--- config.mk ---
export PLATFORM = asap7
export DESIGN_NAME = uart_rx_flat
export DESIGN_NICKNAME = d
export VERILOG_FILES = /design/src/rtl/uart_pkg.sv /design/src/rtl/uart_rx_if.sv /design/src/rtl/uart_sync.sv /design/src/rtl/uart_rx.sv /design/src/flat_wrapper.sv
export SDC_FILE = /design/constraint.sdc
export NUM_CORES = 1
export LEC_CHECK = 0
export ABC_AREA = 1
export BUFFER_PORTS_ARGS = -buffer_cell BUFx2_ASAP7_75t_R
export CAP_MARGIN = 30
export CORE_MARGIN = 2.5
export CORE_UTILIZATION = 58
export CORNER = BC
export DETAILED_ROUTE_END_ITERATION = 7
export HOLD_SLACK_MARGIN = 2.0
export PLACE_DENSITY = 0.78
export SYNTH_ARGS = -nofsm -noshare
export SYNTH_HDL_FRONTEND = slang
export SYNTH_SLANG_ARGS = --single-unit
--- constraint.sdc ---
# times in ps, capacitances in fF
create_clock -name clk -period 246 [get_ports clk]
set_clock_uncertainty 20 [all_clocks]
set_input_delay 12.3 -clock clk [delete_from_list [all_inputs] [get_ports clk]]
set_output_delay 12.3 -clock clk [all_outputs]
set_load 0.5 [all_outputs]
--- src/rtl/uart_pkg.sv ---
// Shared UART definitions: FSM state encoding, frame width and default bit timing.
// Used by both the receiver and the transmitter so the encodings stay in step.
package uart_pkg;

    typedef enum logic [2:0] {
        IDLE       = 3'd0,
        START      = 3'd1,
        DATA       = 3'd2,
        STOP       = 3'd3,
        BREAK_WAIT = 3'd4
    } uart_state_t;

    localparam int DATA_BITS            = 8;
    localparam int CLKS_PER_BIT_DEFAULT = 868;

endpackage

--- src/rtl/uart_rx_if.sv ---
// Receive-side UART bundle: serial line in, byte/valid/error/busy out.
// No backpressure: the consumer must catch the one-cycle rx_valid pulse.
interface uart_rx_if;
    import uart_pkg::*;

    logic                 rx;
    logic [DATA_BITS-1:0] rx_data;
    logic                 rx_valid;
    logic                 frame_error;
    logic                 rx_busy;

    modport master (
        input  rx,
        output rx_data,
        output rx_valid,
        output frame_error,
        output rx_busy
    );

    modport slave (
        output rx,
        input  rx_data,
        input  rx_valid,
        input  frame_error,
        input  rx_busy
    );
endinterface

--- src/rtl/uart_sync.sv ---
// N-flop synchroniser for an asynchronous level input; resets to 1 (idle-high lines).
// Latency SYNC_STAGES cycles; no backpressure.
module uart_sync #(
    parameter int SYNC_STAGES = 2
) (
    input  logic clk,
    input  logic reset,
    input  logic i_d,
    output logic o_q
);

    logic [SYNC_STAGES-1:0] r_sync;

    always_ff @(posedge clk or posedge reset) begin
        if (reset) begin
            r_sync <= '1;
        end else begin
            r_sync <= {r_sync[SYNC_STAGES-2:0], i_d};
        end
    end

    assign o_q = r_sync[SYNC_STAGES-1];

endmodule

--- src/rtl/uart_rx.sv ---
// 8N1 UART receiver: centre-sampled bits, one-cycle rx_valid / frame_error pulses.
// rx_valid follows mid-stop-bit by SYNC_STAGES+1 cycles; no backpressure (missed pulses lose the byte).
module uart_rx
    import uart_pkg::*;
#(
    parameter int CLKS_PER_BIT = CLKS_PER_BIT_DEFAULT,
    parameter int SYNC_STAGES  = 2
) (
    input  logic      clk,
    input  logic      reset,
    uart_rx_if.master bus
);

    localparam int             CW   = $clog2(CLKS_PER_BIT);
    localparam logic [CW-1:0]  FULL = CW'(CLKS_PER_BIT - 1);
    localparam logic [CW-1:0]  HALF = CW'(CLKS_PER_BIT / 2 - 1);

    uart_state_t          r_state, w_state_nxt;
    logic [CW-1:0]        r_clk_cnt, w_cnt_nxt;
    logic [2:0]           r_bit_idx, w_idx_nxt;
    logic [DATA_BITS-1:0] r_shift, w_shift_nxt;
    logic [DATA_BITS-1:0] r_data, w_data_nxt;
    logic                 r_valid, w_valid_nxt;
    logic                 r_ferr, w_ferr_nxt;
    logic                 r_rx_s_prev;
    logic                 w_rx_s;
    logic                 w_fall;

    uart_sync #(
        .SYNC_STAGES (SYNC_STAGES)
    ) u_sync (
        .clk   (clk),
        .reset (reset),
        .i_d   (bus.rx),
        .o_q   (w_rx_s)
    );

    assign w_fall = ~w_rx_s & r_rx_s_prev;

    always_ff @(posedge clk or posedge reset) begin
        if (reset) begin
            r_state     <= IDLE;
            r_clk_cnt   <= '0;
            r_bit_idx   <= '0;
            r_shift     <= '0;
            r_data      <= '0;
            r_valid     <= 1'b0;
            r_ferr      <= 1'b0;
            r_rx_s_prev <= 1'b1;
        end else begin
            r_state     <= w_state_nxt;
            r_clk_cnt   <= w_cnt_nxt;
            r_bit_idx   <= w_idx_nxt;
            r_shift     <= w_shift_nxt;
            r_data      <= w_data_nxt;
            r_valid     <= w_valid_nxt;
            r_ferr      <= w_ferr_nxt;
            r_rx_s_prev <= w_rx_s;
        end
    end

    always_comb begin
        w_state_nxt = r_state;
        w_cnt_nxt   = r_clk_cnt;
        w_idx_nxt   = r_bit_idx;
        w_shift_nxt = r_shift;
        w_data_nxt  = r_data;
        w_valid_nxt = 1'b0;
        w_ferr_nxt  = 1'b0;

        case (r_state)
            IDLE: begin
                if (w_fall) begin
                    w_cnt_nxt   = '0;
                    w_state_nxt = START;
                end
            end

            // A line that is high again at mid start bit was only a glitch.
            START: begin
                if (r_clk_cnt == HALF) begin
                    if (!w_rx_s) begin
                        w_cnt_nxt   = '0;
                        w_idx_nxt   = '0;
                        w_state_nxt = DATA;
                    end else begin
                        w_state_nxt = IDLE;
                    end
                end else begin
                    w_cnt_nxt = r_clk_cnt + CW'(1);
                end
            end

            DATA: begin
                if (r_clk_cnt == FULL) begin
                    w_shift_nxt[r_bit_idx] = w_rx_s;
                    w_cnt_nxt              = '0;
                    w_idx_nxt              = r_bit_idx + 3'd1;
                    if (r_bit_idx == 3'd7) begin
                        w_state_nxt = STOP;
                    end
                end else begin
                    w_cnt_nxt = r_clk_cnt + CW'(1);
                end
            end

            // Leaving at mid stop bit gives half a bit of slack before the next start edge.
            STOP: begin
                if (r_clk_cnt == FULL) begin
                    w_cnt_nxt = '0;
                    if (w_rx_s) begin
                        w_data_nxt  = r_shift;
                        w_valid_nxt = 1'b1;
                        w_state_nxt = IDLE;
                    end else begin
                        w_ferr_nxt  = 1'b1;
                        w_state_nxt = BREAK_WAIT;
                    end
                end else begin
                    w_cnt_nxt = r_clk_cnt + CW'(1);
                end
            end

            BREAK_WAIT: begin
                if (w_rx_s) begin
                    w_state_nxt = IDLE;
                end
            end

            default: begin
                w_state_nxt = IDLE;
            end
        endcase
    end

    assign bus.rx_data     = r_data;
    assign bus.rx_valid    = r_valid;
    assign bus.frame_error = r_ferr;
    assign bus.rx_busy     = (r_state != IDLE);

endmodule

--- src/flat_wrapper.sv ---
// flat-port wrapper written by rule: the top's interface ports become plain ports
module uart_rx_flat import uart_pkg::*;
#(
    parameter int CLKS_PER_BIT = CLKS_PER_BIT_DEFAULT,
    parameter int SYNC_STAGES  = 2
)
  (clk, reset, bus_rx, bus_rx_data, bus_rx_valid, bus_frame_error, bus_rx_busy);
  uart_rx_if bus_i ();
  input  logic clk;
  input  logic reset;
  input wire logic [$bits(bus_i.rx)-1:0] bus_rx;
  output wire logic [$bits(bus_i.rx_data)-1:0] bus_rx_data;
  output wire logic [$bits(bus_i.rx_valid)-1:0] bus_rx_valid;
  output wire logic [$bits(bus_i.frame_error)-1:0] bus_frame_error;
  output wire logic [$bits(bus_i.rx_busy)-1:0] bus_rx_busy;
  assign bus_i.rx = bus_rx;
  assign bus_rx_data = bus_i.rx_data;
  assign bus_rx_valid = bus_i.rx_valid;
  assign bus_frame_error = bus_i.frame_error;
  assign bus_rx_busy = bus_i.rx_busy;
  uart_rx #(.CLKS_PER_BIT(CLKS_PER_BIT), .SYNC_STAGES(SYNC_STAGES)) u_core (.clk(clk), .reset(reset), .bus(bus_i));
endmodule
==> Word-level counts from Yosys, hierarchy flattened <==
Cells that the tools add are included.
{ "totals": {"ff_bits": 37, "output_inout_bits": 11, "elab_cells": 68} }
{ "op_classes": {"add_sub_neg": 2, "order_cmp": 2, "eq_ne": 15, "muxes": 27, "n_bitwise": 2, "n_reduce_logical": 11} }
{ "ops": {"columns": ["op", "n"], "rows": [
  ["$mux W10", 4],
  ["$mux W3", 10],
  ["$pmux W10 S3", 1],
  ["$pmux W3 S5", 1],
  ["$add A10 B1 Y10 const B", 1],
  ["$eq A10 B10 Y1 const B", 1],
  ["$eq A10 B9 Y1 const B", 1],
  ["$ne A2 B1 Y1 const B", 5],
  ["$bwmux W8", 1],
  ["$mux W1", 7],
  ["$eq A3 B2 Y1 const B", 2],
  ["$eq A3 B3 Y1 const B", 2],
  ["$pmux W3 S2", 1],
  ["$reduce_and A3 Y1", 2],
  ["$reduce_and A6 Y1", 1],
  ["$reduce_bool A3 Y1", 2],
  ["$lt A3 B4 Y1 const B", 1],
  ["$ne A2 B2 Y1 const B", 2],
  ["$reduce_and A4 Y1", 1],
  ["$add A3 B1 Y3 const B", 1],
  ["$demux W1 S3", 1],
  ["$eq A3 B1 Y1 const B", 1],
  ["$ge A3 B1 Y1 const B", 1],
  ["$logic_not A3 Y1", 1],
  ["8 further kinds", 8]
]} }

==> Longest topological paths before layout <==
Gate-level depths: netlist of run 1.
{ "logic_depth": {"word_depth": 5, "mapped_depth": 9} }

==> Hierarchy <==
Synthesis of run 1 repeated with hierarchy kept, for this count alone.
{ "unflattened": {"hier_cells": 263, "area_unflattened_um2": 35.109} }
{ "by_module_without_submodules": {"columns": ["mod", "n_inst", "cells_per_inst", "area_each_um2", "seq_area_each_um2"], "rows": [
  ["uart_rx", 1, 257, 34.088, 13.268],
  ["uart_sync", 1, 6, 1.021, 0.758]
]} }

==> Worst setup path after synthesis of run 1 <==
Ideal clock, no wire load.
{ "synth_timing": {"path_type": "register -> register", "startpoint": "reg u_core.r_clk_cnt[0]", "endpoint": "reg u_core.r_data[1] (netlist: u_core.bus.rx_data[1])", "arrival_time_ps": 184.9, "path_slack_ps": 26.5, "stages_incl_launch_ff": 8, "path_buffers": 1, "synth_period_minus_slack_ps": 219.5, "path_cell_list": "DFFASRHQNx1 > NOR2x2 > NAND3x2 > NOR2x2 > AND2x2 > BUFx6f > NOR2x1 > AO21x2"} }
{ "synth_via": {"elab_chain_len": 2} }
{ "synth_lines": {"columns": ["item", "line", "text"], "rows": [
  ["start, declared", "uart_rx.sv:19", "logic [CW-1:0] r_clk_cnt, w_cnt_nxt;"],
  ["start signal, assigned", "uart_rx.sv:52", "r_clk_cnt <= w_cnt_nxt;"],
  ["$eq A10 B10 Y1", "uart_rx.sv:109", "if (r_clk_cnt == FULL) begin"],
  ["$reduce_and A3 Y1 (no source line)", null, null],
  ["end signal, assigned", "uart_rx.sv:55", "r_data <= w_data_nxt;"],
  ["end, declared", "uart_rx.sv:22", "logic [DATA_BITS-1:0] r_data, w_data_nxt;"]
]} }
No other way between the ends.
A chain may end at the register's enable or synchronous reset.

==> Final worst setup path of run 1 <==
{ "layout_timing": {"startpoint": "reg u_core.r_clk_cnt[2]", "endpoint": "reg u_core.r_clk_cnt[3]"} }
{ "layout_via": {"elab_chain_len": 3, "word_cells_on_any_way": 8, "classes_between": "1 x add/sub; 3 x eq/ne; 3 x mux; 1 x reduce/logical"} }
{ "layout_lines": {"columns": ["item", "line", "text"], "rows": [
  ["$add A10 B1 Y10, or another cell as far along", "uart_rx.sv:90, uart_rx.sv:103, uart_rx.sv:120", null],
  ["$mux W10, or another cell as far along", "uart_rx.sv:81", "if (r_clk_cnt == HALF) begin"],
  ["$pmux W10 S3 / $reduce_and A3 Y1 (equally long branches)", null, null]
]} }
Several ways; a longest one is shown, not always the timed one.

==> load_flow_metrics.sql, run 1 <==
INSERT INTO impl_metrics (metric_group, metric, value, unit) VALUES
('timing', 'report.final.slew_viol_count', '0', ''),
('timing', 'post-route-worst-setup-slack', '21.8', 'ps'),
('global_routing', 'grt-ovfl-total', '0', ''),
('run', 'max_cap_viol_count', '0', ''),
('power', 'design_power_total', '0.637', 'mW'),
('yosys', 'synth.largest_area_cell', 'DFFASRHQNx1_ASAP7_75t_R', ''),
('timing', 'setup-violations-final', '0', ''),
('placed_design', 'dp.cells', '390', ''),
('yosys', 'post_synth_inst_count', '281', ''),
('timing', 'timing.final.crit_share', '91.1', '%'),
('drt', 'number_of_vias_per_cell_after_detailed_routing', '5.66', ''),
('floorplan', 'fp.dieH', '13.0', 'µm'),
('critical_path', 'cp_common_cell', 'OAI21x1_ASAP7_75t_R', ''),
('clock_network', 'postCtsSetupBuffers', '0', ''),
('yosys', 'synth.lib_cells_used.distinct', '26', ''),
('floorplan', 'die-area', '169', 'µm²'),
('drt', 'drt-pass1-iter-count', '2', ''),
('global_routing', 'pin_count_of_the_biggest_net_entering_global_routing', '26', ''),
('yosys', 'synth.ff_latch_count', '37', ''),
('timing', 'aggregate_negative_setup_slack', '0', 'ps'),
('timing', 'relSlewSlack', '79.0', '%'),
('critical_path', 'critPathMaxFanout', '10', ''),
('finish', 'fillCellCount', '338', ''),
('finish', 'stdcell_area', '42.7', 'µm²'),
('global_routing', 'grt_pass1_wl', '1000', 'µm'),
('critical_path', 'slowest_stage', 'DFFASRHQNx1_ASAP7_75t_R', ''),
('placed_design', 'post-dp-hpwl', '471', 'µm'),
('timing', 'fin_crit', '224', 'ps'),
('floorplan', 'design.portCount', '14', ''),
('drt', 'drt_first_iter_violations', '19', ''),
('placed_design', 'place_congestion', '0.520', ''),
('timing', 'hold_viol', '0', ''),
('placed_design', 'io_buffers', '13', ''),
('floorplan', 'die-width', '13.0', 'µm'),
('floorplan', 'effective_utilization_at_floorplan', '62.0', '%'),
('power', 'peakVddDrop', '4230', 'µV'),
('critical_path', 'rrSetupSlack', '22', 'ps'),
('drt', 'ant_nets', '0', ''),
('min_path', 'holdCritPathClass', 'in -> async', ''),
('finish', 'layout_common_cells', 'NOR2x1_ASAP7_75t_R, INVx1_ASAP7_75t_R, DFFASRHQNx1_ASAP7_75t_R, TIEHIx1_ASAP7_75t_R, NAND2x1_ASAP7_75t_R', ''),
('outcome', 'result_of_the_run', 'complete, no violations', ''),
('yosys', 'synth.area.top_cells', 'DFFASRHQNx1_ASAP7_75t_R, NOR2x1_ASAP7_75t_R, NAND2x1_ASAP7_75t_R, NAND3x1_ASAP7_75t_R, AOI21x1_ASAP7_75t_R', ''),
('critical_path', 'worst_setup_path_end_kind', 'register', ''),
('critical_path', 'path_class', 'reg -> reg', ''),
('clock_network', 'post_cts_resize_count', '0', ''),
('drt', 'finalWirelength', '591', 'µm'),
('timing', 'rsz_0062_raised_after_global_routing', 'false', ''),
('clock_network', 'cts_tree', 'built', ''),
('drt', 'route.detailed.drc', '0', ''),
('global_routing', 'via_count_of_the_first_global_routing_pass', '2276', ''),
('critical_path', 'reg2reg_to', 'u_core.r_clk_cnt[3]$_DFFE_PP0P_', ''),
('finish', 'num-nets-final', '353', ''),
('drt', 'route.vias.total', '2298', ''),
('yosys', 'avgSynthCellArea', '0.132', 'µm²'),
('clock_network', 'clk_latency', '39', 'ps'),
('finish', 'layout-drive-gt1-share', '22.3', '%'),
('power', 'p_leak', '21.4', 'nW'),
('critical_path', 'critical_path.reg2reg.startpoint', 'u_core.r_clk_cnt[2]$_DFFE_PP0P_', ''),
('floorplan', 'coreArea', '60.0', 'µm²'),
('finish', 'final_core_utilization', '71.2', '%'),
('global_routing', 'grt_use_total', '4.48', '%'),
('critical_path', 'critical_path.max_stage_delay', '58', 'ps'),
('finish', 'leading_cell_type_in_the_layout_fill_and_taps_excluded', 'NOR2x1_ASAP7_75t_R', ''),
('placed_design', 'placement.setup.worst_slack', '29.0', 'ps'),
('clock_network', 'cts_htree_levels', '2', ''),
('yosys', 'mappedNetlistArea', '37.2', 'µm²'),
('critical_path', 'worst-endpoint-required', '251', 'ps'),
('timing', 'worst_hold_slack', '9.31', 'ps'),
('power', 'p_per_area', '14900', 'nW/µm²'),
('yosys', 'yosysWarnings', '1', ''),
('yosys', 'seq_area_frac_synth', '37.7', '%');
[synth_stat cells]
| master | n |
|---|---|
| NOR3x1_ASAP7_75t_R | 2 |
| BUFx12f_ASAP7_75t_R | 2 |
| NAND2x1_ASAP7_75t_R | 32 |
| AO21x1_ASAP7_75t_R | 13 |
| OR2x2_ASAP7_75t_R | 1 |
| TIEHIx1_ASAP7_75t_R | 1 |
| AOI21x1_ASAP7_75t_R | 18 |
| NOR2x2_ASAP7_75t_R | 3 |
| OAI21x1_ASAP7_75t_R | 13 |
| AO21x2_ASAP7_75t_R | 2 |
| INVx11_ASAP7_75t_R | 1 |
| BUFx4f_ASAP7_75t_R | 1 |
| DFFASRHQNx1_ASAP7_75t_R | 37 |
| AO32x1_ASAP7_75t_R | 1 |
| NAND3x2_ASAP7_75t_R | 1 |
| NOR2x1_ASAP7_75t_R | 51 |
| XOR2x2_ASAP7_75t_R | 5 |
| BUFx2_ASAP7_75t_R | 3 |
| INVx2_ASAP7_75t_R | 4 |
| BUFx3_ASAP7_75t_R | 1 |
| NAND3x1_ASAP7_75t_R | 17 |
| INVx1_ASAP7_75t_R | 43 |
| NAND2x2_ASAP7_75t_R | 5 |
| AND3x1_ASAP7_75t_R | 8 |
| AND2x2_ASAP7_75t_R | 15 |
| BUFx6f_ASAP7_75t_R | 1 |
[metal layers]
| layer | global-route usage [%] | part of all wire [%] | up-vias | wire length, µm |
|---|---|---|---|---|
| M1 | - | - | 961 | - |
| M2 | 9.20 | 38 | 1264 | 225 |
| M3 | 10.0 | 54 | 62 | 319 |
| M4 | 1.24 | 6.1 | 11 | 36 |
| M5 | 0.971 | 1.5 | 0 | 9 |
| M6 | 0 | 0 | 0 | 0 |
| M7 | 0 | 0 | - | 0 |
[worst max path at each step]
stage	startpoint	end	slack [ps]	cells past startpoint
2_1_floorplan	u_core.r_clk_cnt[0]$_DFFE_PP0P_	u_core.bus.rx_data[1]$_DFFE_PP0P_	26	7
3_3_place_gp	u_core.r_clk_cnt[2]$_DFFE_PP0P_	u_core.r_clk_cnt[3]$_DFFE_PP0P_	30	8
3_5_place_dp	u_core.r_clk_cnt[2]$_DFFE_PP0P_	u_core.r_clk_cnt[1]$_DFFE_PP0P_	29	8
4_1_cts	u_core.r_clk_cnt[2]$_DFFE_PP0P_	u_core.r_clk_cnt[3]$_DFFE_PP0P_	24	8
5_1_grt	u_core.r_clk_cnt[4]$_DFFE_PP0P_	u_core.bus.rx_data[6]$_DFFE_PP0P_	16	7
6_report	u_core.r_clk_cnt[2]$_DFFE_PP0P_	u_core.r_clk_cnt[3]$_DFFE_PP0P_	22	8
[what timing repair did]
action	in CTS	in global routing
hold endpoints to repair	38	0
endpoints found under the setup margin	0	0
hold buffers	9	0
[layout make-up]
| class | instances | area, µm² | share of cell area (%) |
|---|---|---|---|
| clock buffers | 7 | 0.612 | 1.43 |
| repair buffers | 34 | 2.77 | 6.49 |
| well taps | 56 | 1.63 | 3.82 |
| inverters | 48 | 2.30 | 5.39 |
| flip-flops and latches | 37 | 14.0 | 32.8 |
| multi-input cells | 187 | 19.7 | 46.2 |
| tie cells | 37 | 1.62 | 3.79 |
[kinds of logic (layout without fill, tap and decap cells)]
logic type,after synthesis,in the layout,share of synthesized area [%]
other,1,37,0.118
flip-flops,37,37,37.7
XOR/XNOR,5,5,2.16
AO/OA/AOI/OAI,47,47,13.6
buffers and inverters,56,89,9.13
AND/OR/NAND/NOR,135,135,37.3
[state kept, by name, summed over array words and instances, names as in the netlist]
register / count
u_core.r_clk_cnt: 10
u_core.bus.rx_data: 8
u_core.r_shift: 8
u_core.r_bit_idx: 3
u_core.r_state: 3
u_core.u_sync.r_sync: 2
u_core.bus.frame_error: 1
u_core.bus.rx_valid: 1
u_core.r_rx_s_prev: 1
[critical path: cells and delay by family (launching register included)]
kind                   cells  cell delay (ps)
buffers and inverters      2               48
flip-flops                 1               58
AO/OA/AOI/OAI              2               21
AND/OR/NAND/NOR            4               58
[power by group]
group	total, mW	leakage [nW]	switching, mW	internal, mW
clock network	0.122	0.413	0.0709	0.0509
registers	0.185	3.80	0.0226	0.163
logic	0.330	17.2	0.213	0.117
total	0.637	21.4	0.306	0.331
Note: power is estimated with default switching activity, not from simulation.
==> run 2: changes to the inputs <==
ABC_AREA = not set   (was 1)
PLACE_DENSITY = 0.79   (was 0.78)
==> run 2 against run 1 <==
  * Cell area fell by 19%
  * Die area fell by 15%
  * Sequential power rose by 9.7%
  * Largest power group is now registers
  * Fmax fell by 5.9%
  * Combinational power fell by 58%
  * Register-to-register slack got worse by 14 ps
  * Clock power rose by 34%
  * Synthesized cell count fell by 28%
  * Global-route usage fell by 0.29 points
  * First-iteration DRC count rose to 3.7 times the previous value
  * Worst hold slack improved by 0.30 ps
==> load_flow_metrics.sql, run 2 <==
INSERT INTO impl_metrics (metric_group, metric, value, unit) VALUES
('outcome', 'result_of_the_run', 'complete, no violations', ''),
('power', 'power.switching_fraction', '33.7', '%'),
('clock_network', 'clk_latency', '39', 'ps'),
('floorplan', 'effective_utilization_at_floorplan', '60.7', '%'),
('finish', 'num-nets-final', '272', ''),
('timing', 'rsz_0062_raised_after_global_routing', 'false', ''),
('finish', 'largest_register_ff_count', '10', ''),
('clock_network', 'max-clock-path-buffers', '2', ''),
('finish', 'layout-drive-gt1-share', '31.5', '%'),
('global_routing', 'grt_use_total', '4.19', '%'),
('timing', 'worst_hold_slack', '9.61', 'ps'),
('yosys', 'post_synth_inst_count', '201', ''),
('yosys', 'mappedNetlistArea', '28.6', 'µm²'),
('run', 'max_cap_viol_count', '0', ''),
('placed_design', 'io_buffers', '13', ''),
('yosys', 'synth.area.top_cells', 'DFFASRHQNx1_ASAP7_75t_R, OR3x1_ASAP7_75t_R, NAND2x1_ASAP7_75t_R, OAI21x1_ASAP7_75t_R, AND2x2_ASAP7_75t_R', ''),
('finish', 'layout-area-overhead-vs-synth', '20.6', '%'),
('yosys', 'avgSynthCellArea', '0.142', 'µm²'),
('drt', 'number_of_vias_per_cell_after_detailed_routing', '6.06', ''),
('clock_network', 'clock_sink_count', '37', ''),
('floorplan', 'core.rowCount', '25', ''),
('finish', 'diodes', '0', ''),
('drt', 'drt_first_iter_violations', '71', ''),
('timing', 'worst_slew_pin_slew', '64.3', 'ps'),
('floorplan', 'design.portCount', '14', ''),
('clock_network', 'postCtsSetupBuffers', '0', ''),
('power', 'intPower', '0.333', 'mW'),
('floorplan', 'fp.dieH', '12.0', 'µm'),
('clock_network', 'tritoncts.num_buffers', '5', ''),
('critical_path', 'path_class', 'reg -> reg', ''),
('timing', 'report.final.slew_viol_count', '0', ''),
('global_routing', 'grt-ovfl-total', '0', ''),
('yosys', 'synth.ff_latch_count', '37', ''),
('placed_design', 'place_congestion', '0.526', ''),
('clock_network', 'cts_tree', 'built', ''),
('yosys', 'postSynth.asyncResetShare', '100', '%'),
('timing', 'hold_viol', '0', ''),
('finish', 'top_register', 'u_core.r_clk_cnt', ''),
('floorplan', 'die-area', '144', 'µm²'),
('drt', 'route.vias.total', '1938', ''),
('critical_path', 'critical_path.startpoint_type', 'register', ''),
('critical_path', 'critical_path.max_stage_delay', '68', 'ps'),
('power', 'p_leak', '17.8', 'nW'),
('critical_path', 'timing.critical_path.cells', 'OA211x2 > OR4x1 > OR2x2 > XNOR2x2 > AND2x2', ''),
('power', 'peakVddDrop', '3740', 'µV'),
('power', 'p_per_area', '14600', 'nW/µm²'),
('drt', 'detail_route.wl_per_cell', '1.53', 'µm'),
('drt', 'drt-pass1-iter-count', '4', ''),
('yosys', 'yosysWarnings', '1', ''),
('floorplan', 'die-width', '12.0', 'µm'),
('power', 'sequentialPowerShare', '40.4', '%'),
('drt', 'ant_nets', '0', ''),
('timing', 'max_freq', '4200', 'MHz'),
('yosys', 'synth.largest_area_cell', 'DFFASRHQNx1_ASAP7_75t_R', ''),
('power', 'power.share.combinational', '27.2', '%'),
('yosys', 'ranking_of_synthesized_cells_by_instance_count', 'DFFASRHQNx1_ASAP7_75t_R, INVx1_ASAP7_75t_R, OR3x1_ASAP7_75t_R', ''),
('global_routing', 'via_count_of_the_first_global_routing_pass', '1747', ''),
('yosys', 'seq_area_frac_synth', '49.1', '%'),
('clock_network', 'path_clk_slew', '25', 'ps'),
('clock_network', 'cts_htree_levels', '2', ''),
('placed_design', 'post-dp-hpwl', '358', 'µm'),
('drt', 'route.detailed.drc', '0', ''),
('timing', 'aggregate_negative_setup_slack', '0', 'ps'),
('global_routing', 'pin_count_of_the_biggest_net_entering_global_routing', '26', ''),
('power', 'p_switching', '0.170', 'mW'),
('critical_path', 'worst-endpoint-required', '253', 'ps'),
('critical_path', 'critical_path_arrival', '245', 'ps'),
('yosys', 'post-synth-top-count-cell', 'DFFASRHQNx1_ASAP7_75t_R', ''),
('min_path', 'holdCritPathClass', 'in -> reg', ''),
('yosys', 'synth.lib_cells_used.distinct', '29', ''),
('timing', 'fin_crit', '238', 'ps'),
('global_routing', 'grt_pass1_wl', '801', 'µm'),
('clock_network', 'cts.root.buffer_cell', 'BUFx2_ASAP7_75t_R', ''),
('finish', 'layout_common_cells', 'DFFASRHQNx1_ASAP7_75t_R, TIEHIx1_ASAP7_75t_R, INVx1_ASAP7_75t_R', ''),
('yosys', 'synth_flop_cell', 'DFFASRHQNx1_ASAP7_75t_R', ''),
('timing', 'timing.final.crit_share', '96.8', '%'),
('yosys', 'synth_top_area_share', '49.1', '%'),
('floorplan', 'coreArea', '47.0', 'µm²'),
('timing', 'relSlewSlack', '79.9', '%'),
('timing', 'setup-violations-final', '0', ''),
('critical_path', 'worst_setup_path_end_kind', 'register', ''),
('critical_path', 'slowest_stage', 'DFFASRHQNx1_ASAP7_75t_R', ''),
('power', 'clock_power_share', '32.5', '%'),
('drt', 'finalWirelength', '491', 'µm'),
('critical_path', 'critPathMaxFanout', '11', '');
[run 2: cell count changes in the layout (fill, tap and decap cells not counted), moves of 12 or more]
cell	change
NOR2x1_ASAP7_75t_R	-47
OR3x1_ASAP7_75t_R	+20
AOI21x1_ASAP7_75t_R	-17
NAND3x1_ASAP7_75t_R	-17
NAND2x1_ASAP7_75t_R	-15
INVx1_ASAP7_75t_R	-13
OA21x2_ASAP7_75t_R	+12
[run 2: area by class of cell]
cell class,instances,area [µm²]
Sequential cell,37,14.0
Fill cell,244,12.6
Multi-Input combinational cell,123,12.4
Timing Repair Buffer,33,2.55
Tie cell,37,1.62
Tap cell,50,1.46
Inverter,32,1.43
Clock buffer,7,0.831
Clock inverter,1,0.0875
[run 2: cells by family (layout without fill, tap and decap cells)]
family / count (synthesis) / count (layout) / synth area share, %
AOI/OAI and AO/OA: 38 / 38 / 15.2
xor gates and xnor gates: 5 / 5 / 2.81
buffers and inverters: 40 / 73 / 7.20
DFF: 37 / 37 / 49.1
other: 1 / 37 / 0.153
and+or+nand+nor: 80 / 80 / 25.6
[run 2: power groups by stage]
stage	Clock [mW]	Combinational [mW]	Sequential (mW)
after floorplan	0	0.109	0.208
after global placement	0	0.131	0.208
after detailed placement	0	0.133	0.208
after CTS	0.164	0.137	0.203
after global routing	0.172	0.142	0.205
final	0.163	0.137	0.203
[run 2: worst paths after layout]
check                                                  start                                 to  slack, ps  depth (start not counted)
max                            u_core.r_state[0]$_DFFE_PP0P_    u_core.r_clk_cnt[3]$_DFFE_PP0P_          8                          5
min                                                   bus_rx  u_core.u_sync.r_sync[0]$_DFF_PP1_         10                          6
max reg2reg                    u_core.r_state[0]$_DFFE_PP0P_    u_core.r_clk_cnt[3]$_DFFE_PP0P_          8                          5
min reg2reg                u_core.u_sync.r_sync[0]$_DFF_PP1_  u_core.u_sync.r_sync[1]$_DFF_PP1_         12                          1
max in group asynchronous                              reset      u_core.bus.rx_valid$_DFF_PP0_        144                          7
min in group asynchronous                              reset  u_core.u_sync.r_sync[0]$_DFF_PP1_         12                          6
[run 2: per-layer routing]
metal | GRT usage [%] | vias up | wire length [µm]
M3 | 8.55 | 89 | 250
M1 | - | 762 | -
M2 | 9.16 | 1076 | 192
M4 | 1.46 | 11 | 37
M7 | 0 | - | 0
M6 | 0 | 0 | 0
M5 | 1.10 | 0 | 10
[run 2: through the flow]
stage / worst slack [ps] / cell area (µm²) / total power [mW] / instances / utilization, %
finish: 7.84 / 34.4 / 0.503 / 320 / 73.2
global route: 3.02 / 34.4 / 0.519 / 320 / 73.2
CTS: 8.18 / 34.4 / 0.503 / 320 / 73.2
detailed placement: 13.5 / 32.8 / 0.341 / 302 / 69.7
global placement: 15.8 / 32.8 / 0.339 / 302 / 69.7
floorplan: 10.8 / 30.1 / 0.317 / 237 / -
[run 2: critical path: cells and delay by family, from the launching register on]
family / cells / cell delay (ps)
XOR/XNOR: 1 / 21
AND/OR/NAND/NOR: 3 / 68
flip-flops: 1 / 68
AO/OA/AOI/OAI: 1 / 48
[run 2: timing repair]
item	in CTS	in global routing
resized for setup	0	0
hold buffers	10	0
hold endpoints to repair	13	0
==> run 3: changes to the inputs <==
SYNTH_HIERARCHICAL = 1   (was not set)
SYNTH_MINIMUM_KEEP_SIZE = 0   (was not set)
==> run 3 against run 2 <==
  * Worst hold slack worse by 0.30 ps
  * Setup slack better by 6.9 ps
  * Combinational power is 72% higher
  * Die area is 2.0% higher
  * Fmax is 3.0% higher
  * Clock power is 26% lower
  * First-iteration DRC count is 11% higher
  * Synthesized cell count is 4.0% higher
  * Non-clock buffer count is 4 higher
  * Routed wire length is 6.9% higher
  * Register-to-register slack better by 7 ps
==> load_flow_metrics.sql, run 3 <==
INSERT INTO impl_metrics (metric_group, metric, value, unit) VALUES
('floorplan', 'core.rowCount', '25', ''),
('power', 'sequentialPowerShare', '40.0', '%'),
('power', 'clock_power_share', '20.3', '%'),
('drt', 'route.vias.total', '2075', ''),
('placed_design', 'dp.cells', '313', ''),
('drt', 'ant_nets', '0', ''),
('clock_network', 'tritoncts.num_buffers', '5', ''),
('finish', 'layout-drive-gt1-share', '32.1', '%'),
('yosys', 'synthAdderAreaFrac', '0', '%'),
('power', 'peakVddDrop', '3380', 'µV'),
('finish', 'diodes', '0', ''),
('drt', 'route.detailed.drc', '0', ''),
('critical_path', 'worst_setup_path_end_kind', 'register', ''),
('placed_design', 'placement.setup.worst_slack', '20.3', 'ps'),
('finish', 'top_register', 'u_core/r_clk_cnt', ''),
('placed_design', 'io_buffers', '13', ''),
('timing', 'timing.final.crit_share', '94.0', '%'),
('finish', 'largest_register_ff_count', '10', ''),
('power', 'power.share.combinational', '39.7', '%'),
('yosys', 'synth.ff_latch_count', '37', ''),
('yosys', 'synth_comb_area_leader', 'simple AND/OR/NAND/NOR gates', ''),
('yosys', 'post-synth-top-count-cell', 'DFFASRHQNx1_ASAP7_75t_R', ''),
('global_routing', 'grt_pass1_wl', '899', 'µm'),
('placed_design', 'place_congestion', '0.532', ''),
('min_path', 'holdCritPathClass', 'in -> async', ''),
('power', 'p_leak', '18.8', 'nW'),
('finish', 'num-nets-final', '283', ''),
('yosys', 'synth_compound_gate_area_share', '13.6', '%'),
('drt', 'drt_first_iter_violations', '79', ''),
('timing', 'fin_crit', '231', 'ps'),
('timing', 'rsz_0062_raised_after_global_routing', 'false', ''),
('drt', 'number_of_vias_per_cell_after_detailed_routing', '6.29', ''),
('timing', 'worst_slew_pin_slew', '72.6', 'ps'),
('clock_network', 'path_clk_slew', '23', 'ps'),
('clock_network', 'postCtsSetupBuffers', '0', ''),
('critical_path', 'worst-endpoint-required', '260', 'ps'),
('yosys', 'synth_top_area_share', '47.5', '%'),
('timing', 'max_freq', '4320', 'MHz'),
('finish', 'layout_common_cells', 'DFFASRHQNx1_ASAP7_75t_R, TIEHIx1_ASAP7_75t_R, BUFx2_ASAP7_75t_R', ''),
('clock_network', 'post_cts_resize_count', '0', ''),
('placed_design', 'dpl_cell_area', '34.0', 'µm²'),
('timing', 'aggregate_negative_setup_slack', '0', 'ps'),
('floorplan', 'effective_utilization_at_floorplan', '61.8', '%'),
('critical_path', 'critical_path.startpoint_type', 'register', ''),
('finish', 'fillCellCount', '243', ''),
('timing', 'worst_hold_slack', '9.31', 'ps'),
('yosys', 'seq_area_frac_synth', '47.5', '%'),
('clock_network', 'clk_latency', '38', 'ps'),
('power', 'p_per_area', '16800', 'nW/µm²'),
('power', 'p_switching', '0.228', 'mW'),
('outcome', 'result_of_the_run', 'complete, no violations', ''),
('floorplan', 'design.portCount', '14', ''),
('clock_network', 'cts_htree_levels', '2', ''),
('timing', 'setup-violations-final', '0', ''),
('yosys', 'synth-simple-area-share', '30.4', '%'),
('floorplan', 'fp.dieH', '12.1', 'µm'),
('global_routing', 'via_count_of_the_first_global_routing_pass', '1934', ''),
('floorplan', 'die-area', '147', 'µm²'),
('yosys', 'post_synth_inst_count', '209', ''),
('global_routing', 'grt-ovfl-total', '0', ''),
('finish', 'layout.cells.non_filler', '330', ''),
('drt', 'detail_route.wl_per_cell', '1.59', 'µm'),
('power', 'power.switching_fraction', '38.4', '%'),
('critical_path', 'critical_path_arrival', '245', 'ps'),
('finish', 'final_core_utilization', '74.0', '%'),
('yosys', 'ranking_of_synthesized_cells_by_instance_count', 'DFFASRHQNx1_ASAP7_75t_R, INVx1_ASAP7_75t_R, NAND2x1_ASAP7_75t_R', ''),
('finish', 'stdcell_area', '35.3', 'µm²'),
('placed_design', 'post-dp-hpwl', '388', 'µm'),
('global_routing', 'grt_use_total', '4.57', '%'),
('power', 'design_power_total', '0.594', 'mW'),
('timing', 'relSlewSlack', '77.3', '%'),
('yosys', 'synth_flop_cell', 'DFFASRHQNx1_ASAP7_75t_R', ''),
('finish', 'layout-area-overhead-vs-synth', '19.7', '%'),
('drt', 'drt-pass1-iter-count', '4', ''),
('timing', 'hold_viol', '0', ''),
('yosys', 'synth.lib_cells_used.distinct', '29', ''),
('drt', 'finalWirelength', '525', 'µm'),
('critical_path', 'critPathMaxFanout', '9', ''),
('clock_network', 'max-clock-path-buffers', '2', ''),
('yosys', 'postSynth.asyncResetShare', '100', '%'),
('power', 'intPower', '0.366', 'mW'),
('floorplan', 'die-width', '12.1', 'µm'),
('yosys', 'yosysWarnings', '34', ''),
('yosys', 'synth_xor_area_share', '1.63', '%'),
('yosys', 'avgSynthCellArea', '0.141', 'µm²'),
('yosys', 'synth.largest_area_cell', 'DFFASRHQNx1_ASAP7_75t_R', ''),
('yosys', 'synth.area.top_cells', 'DFFASRHQNx1_ASAP7_75t_R, OA21x2_ASAP7_75t_R, NAND2x1_ASAP7_75t_R, OR3x1_ASAP7_75t_R, AND3x1_ASAP7_75t_R', ''),
('global_routing', 'pin_count_of_the_biggest_net_entering_global_routing', '25', ''),
('clock_network', 'cts.root.buffer_cell', 'BUFx2_ASAP7_75t_R', ''),
('yosys', 'mappedNetlistArea', '29.5', 'µm²'),
('timing', 'post-route-worst-setup-slack', '14.7', 'ps'),
('run', 'max_cap_viol_count', '0', ''),
('floorplan', 'coreArea', '47.7', 'µm²'),
('clock_network', 'cts_tree', 'built', ''),
('timing', 'report.final.slew_viol_count', '0', ''),
('clock_network', 'clock_sink_count', '37', ''),
('critical_path', 'path_class', 'reg -> reg', '');
[run 3: cell count changes in the layout (fill, tap and decap cells not counted), sizes merged, moves of 5 or more]
cell / before / now
OA21: 12 / 19
AND2: 15 / 9
INV: 33 / 27
AND3: 7 / 12
NOR2: 4 / 9
OAI21: 12 / 7
[run 3: path summary, 6_finish.rpt]
path	startpoint	end	slack (ps)	cells past startpoint
setup reg to reg	u_core/r_clk_cnt[7]$_DFFE_PP0P_	u_core/r_clk_cnt[3]$_DFFE_PP0P_	15	5
hold / removal	reset	u_core/u_sync/r_sync[0]$_DFF_PP1_	9	7
setup / recovery	u_core/r_clk_cnt[7]$_DFFE_PP0P_	u_core/r_clk_cnt[3]$_DFFE_PP0P_	15	5
max in group asynchronous	reset	u_core/r_clk_cnt[5]$_DFFE_PP0P_	123	7
min in group clk	bus_rx	u_core/u_sync/r_sync[0]$_DFF_PP1_	14	6
hold reg to reg	u_core/u_sync/r_sync[0]$_DFF_PP1_	u_core/u_sync/r_sync[1]$_DFF_PP1_	17	1
[run 3: layout make-up]
| cell class | instances | area (µm²) | area share (%) |
|---|---|---|---|
| Sequential cell | 37 | 14.0 | 39.7 |
| Inverter | 27 | 1.27 | 3.59 |
| Tap cell | 50 | 1.46 | 4.13 |
| Clock buffer | 7 | 0.612 | 1.73 |
| Tie cell | 37 | 1.62 | 4.58 |
| Timing Repair Buffer | 37 | 2.90 | 8.21 |
| Multi-Input combinational cell | 135 | 13.5 | 38.1 |
[run 3: metal layers]
layer  global-route usage, %  routed length, µm  share of wire, %  up-vias
M6                         0                  0                 0        0
M4                      1.90                 66                13       12
M3                      8.59                250                48      141
M7                         0                  0                 0        -
M2                      10.4                195                37     1114
M1                         -                  -                 -      808
M5                      1.42                 12               2.3        0
[run 3: critical path, stage by stage (launching register included)]
cell and delay [ps]:
DFFASRHQNx1_ASAP7_75t_R 55, NOR2x1_ASAP7_75t_R 11, AND5x1_ASAP7_75t_R 39, AOI211x1_ASAP7_75t_R 30, OR3x2_ASAP7_75t_R 41, OA211x2_ASAP7_75t_R 30
[run 3: power by group through the flow]
stage                     registers [mW]  logic (mW)  clock network (mW)
after detailed placement           0.243       0.229                   0
after floorplan                    0.251       0.177                   0
after CTS                          0.238       0.234               0.122
after global routing               0.241       0.247               0.128
final                              0.238       0.236               0.120
after global placement             0.243       0.229                   0
[run 3: cells by family after synthesis]
logic type | after synthesis
AO/OA/AOI/OAI | 35
AND/OR/NAND/NOR | 97
other | 2
flip-flops | 37
XOR/XNOR | 3
buffers and inverters | 35
[run 3: timing repair]
item / in CTS / in global routing
setup endpoints to repair: 0 / 0
endpoints found under the hold margin: 14 / 0
hold buffers: 10 / 0
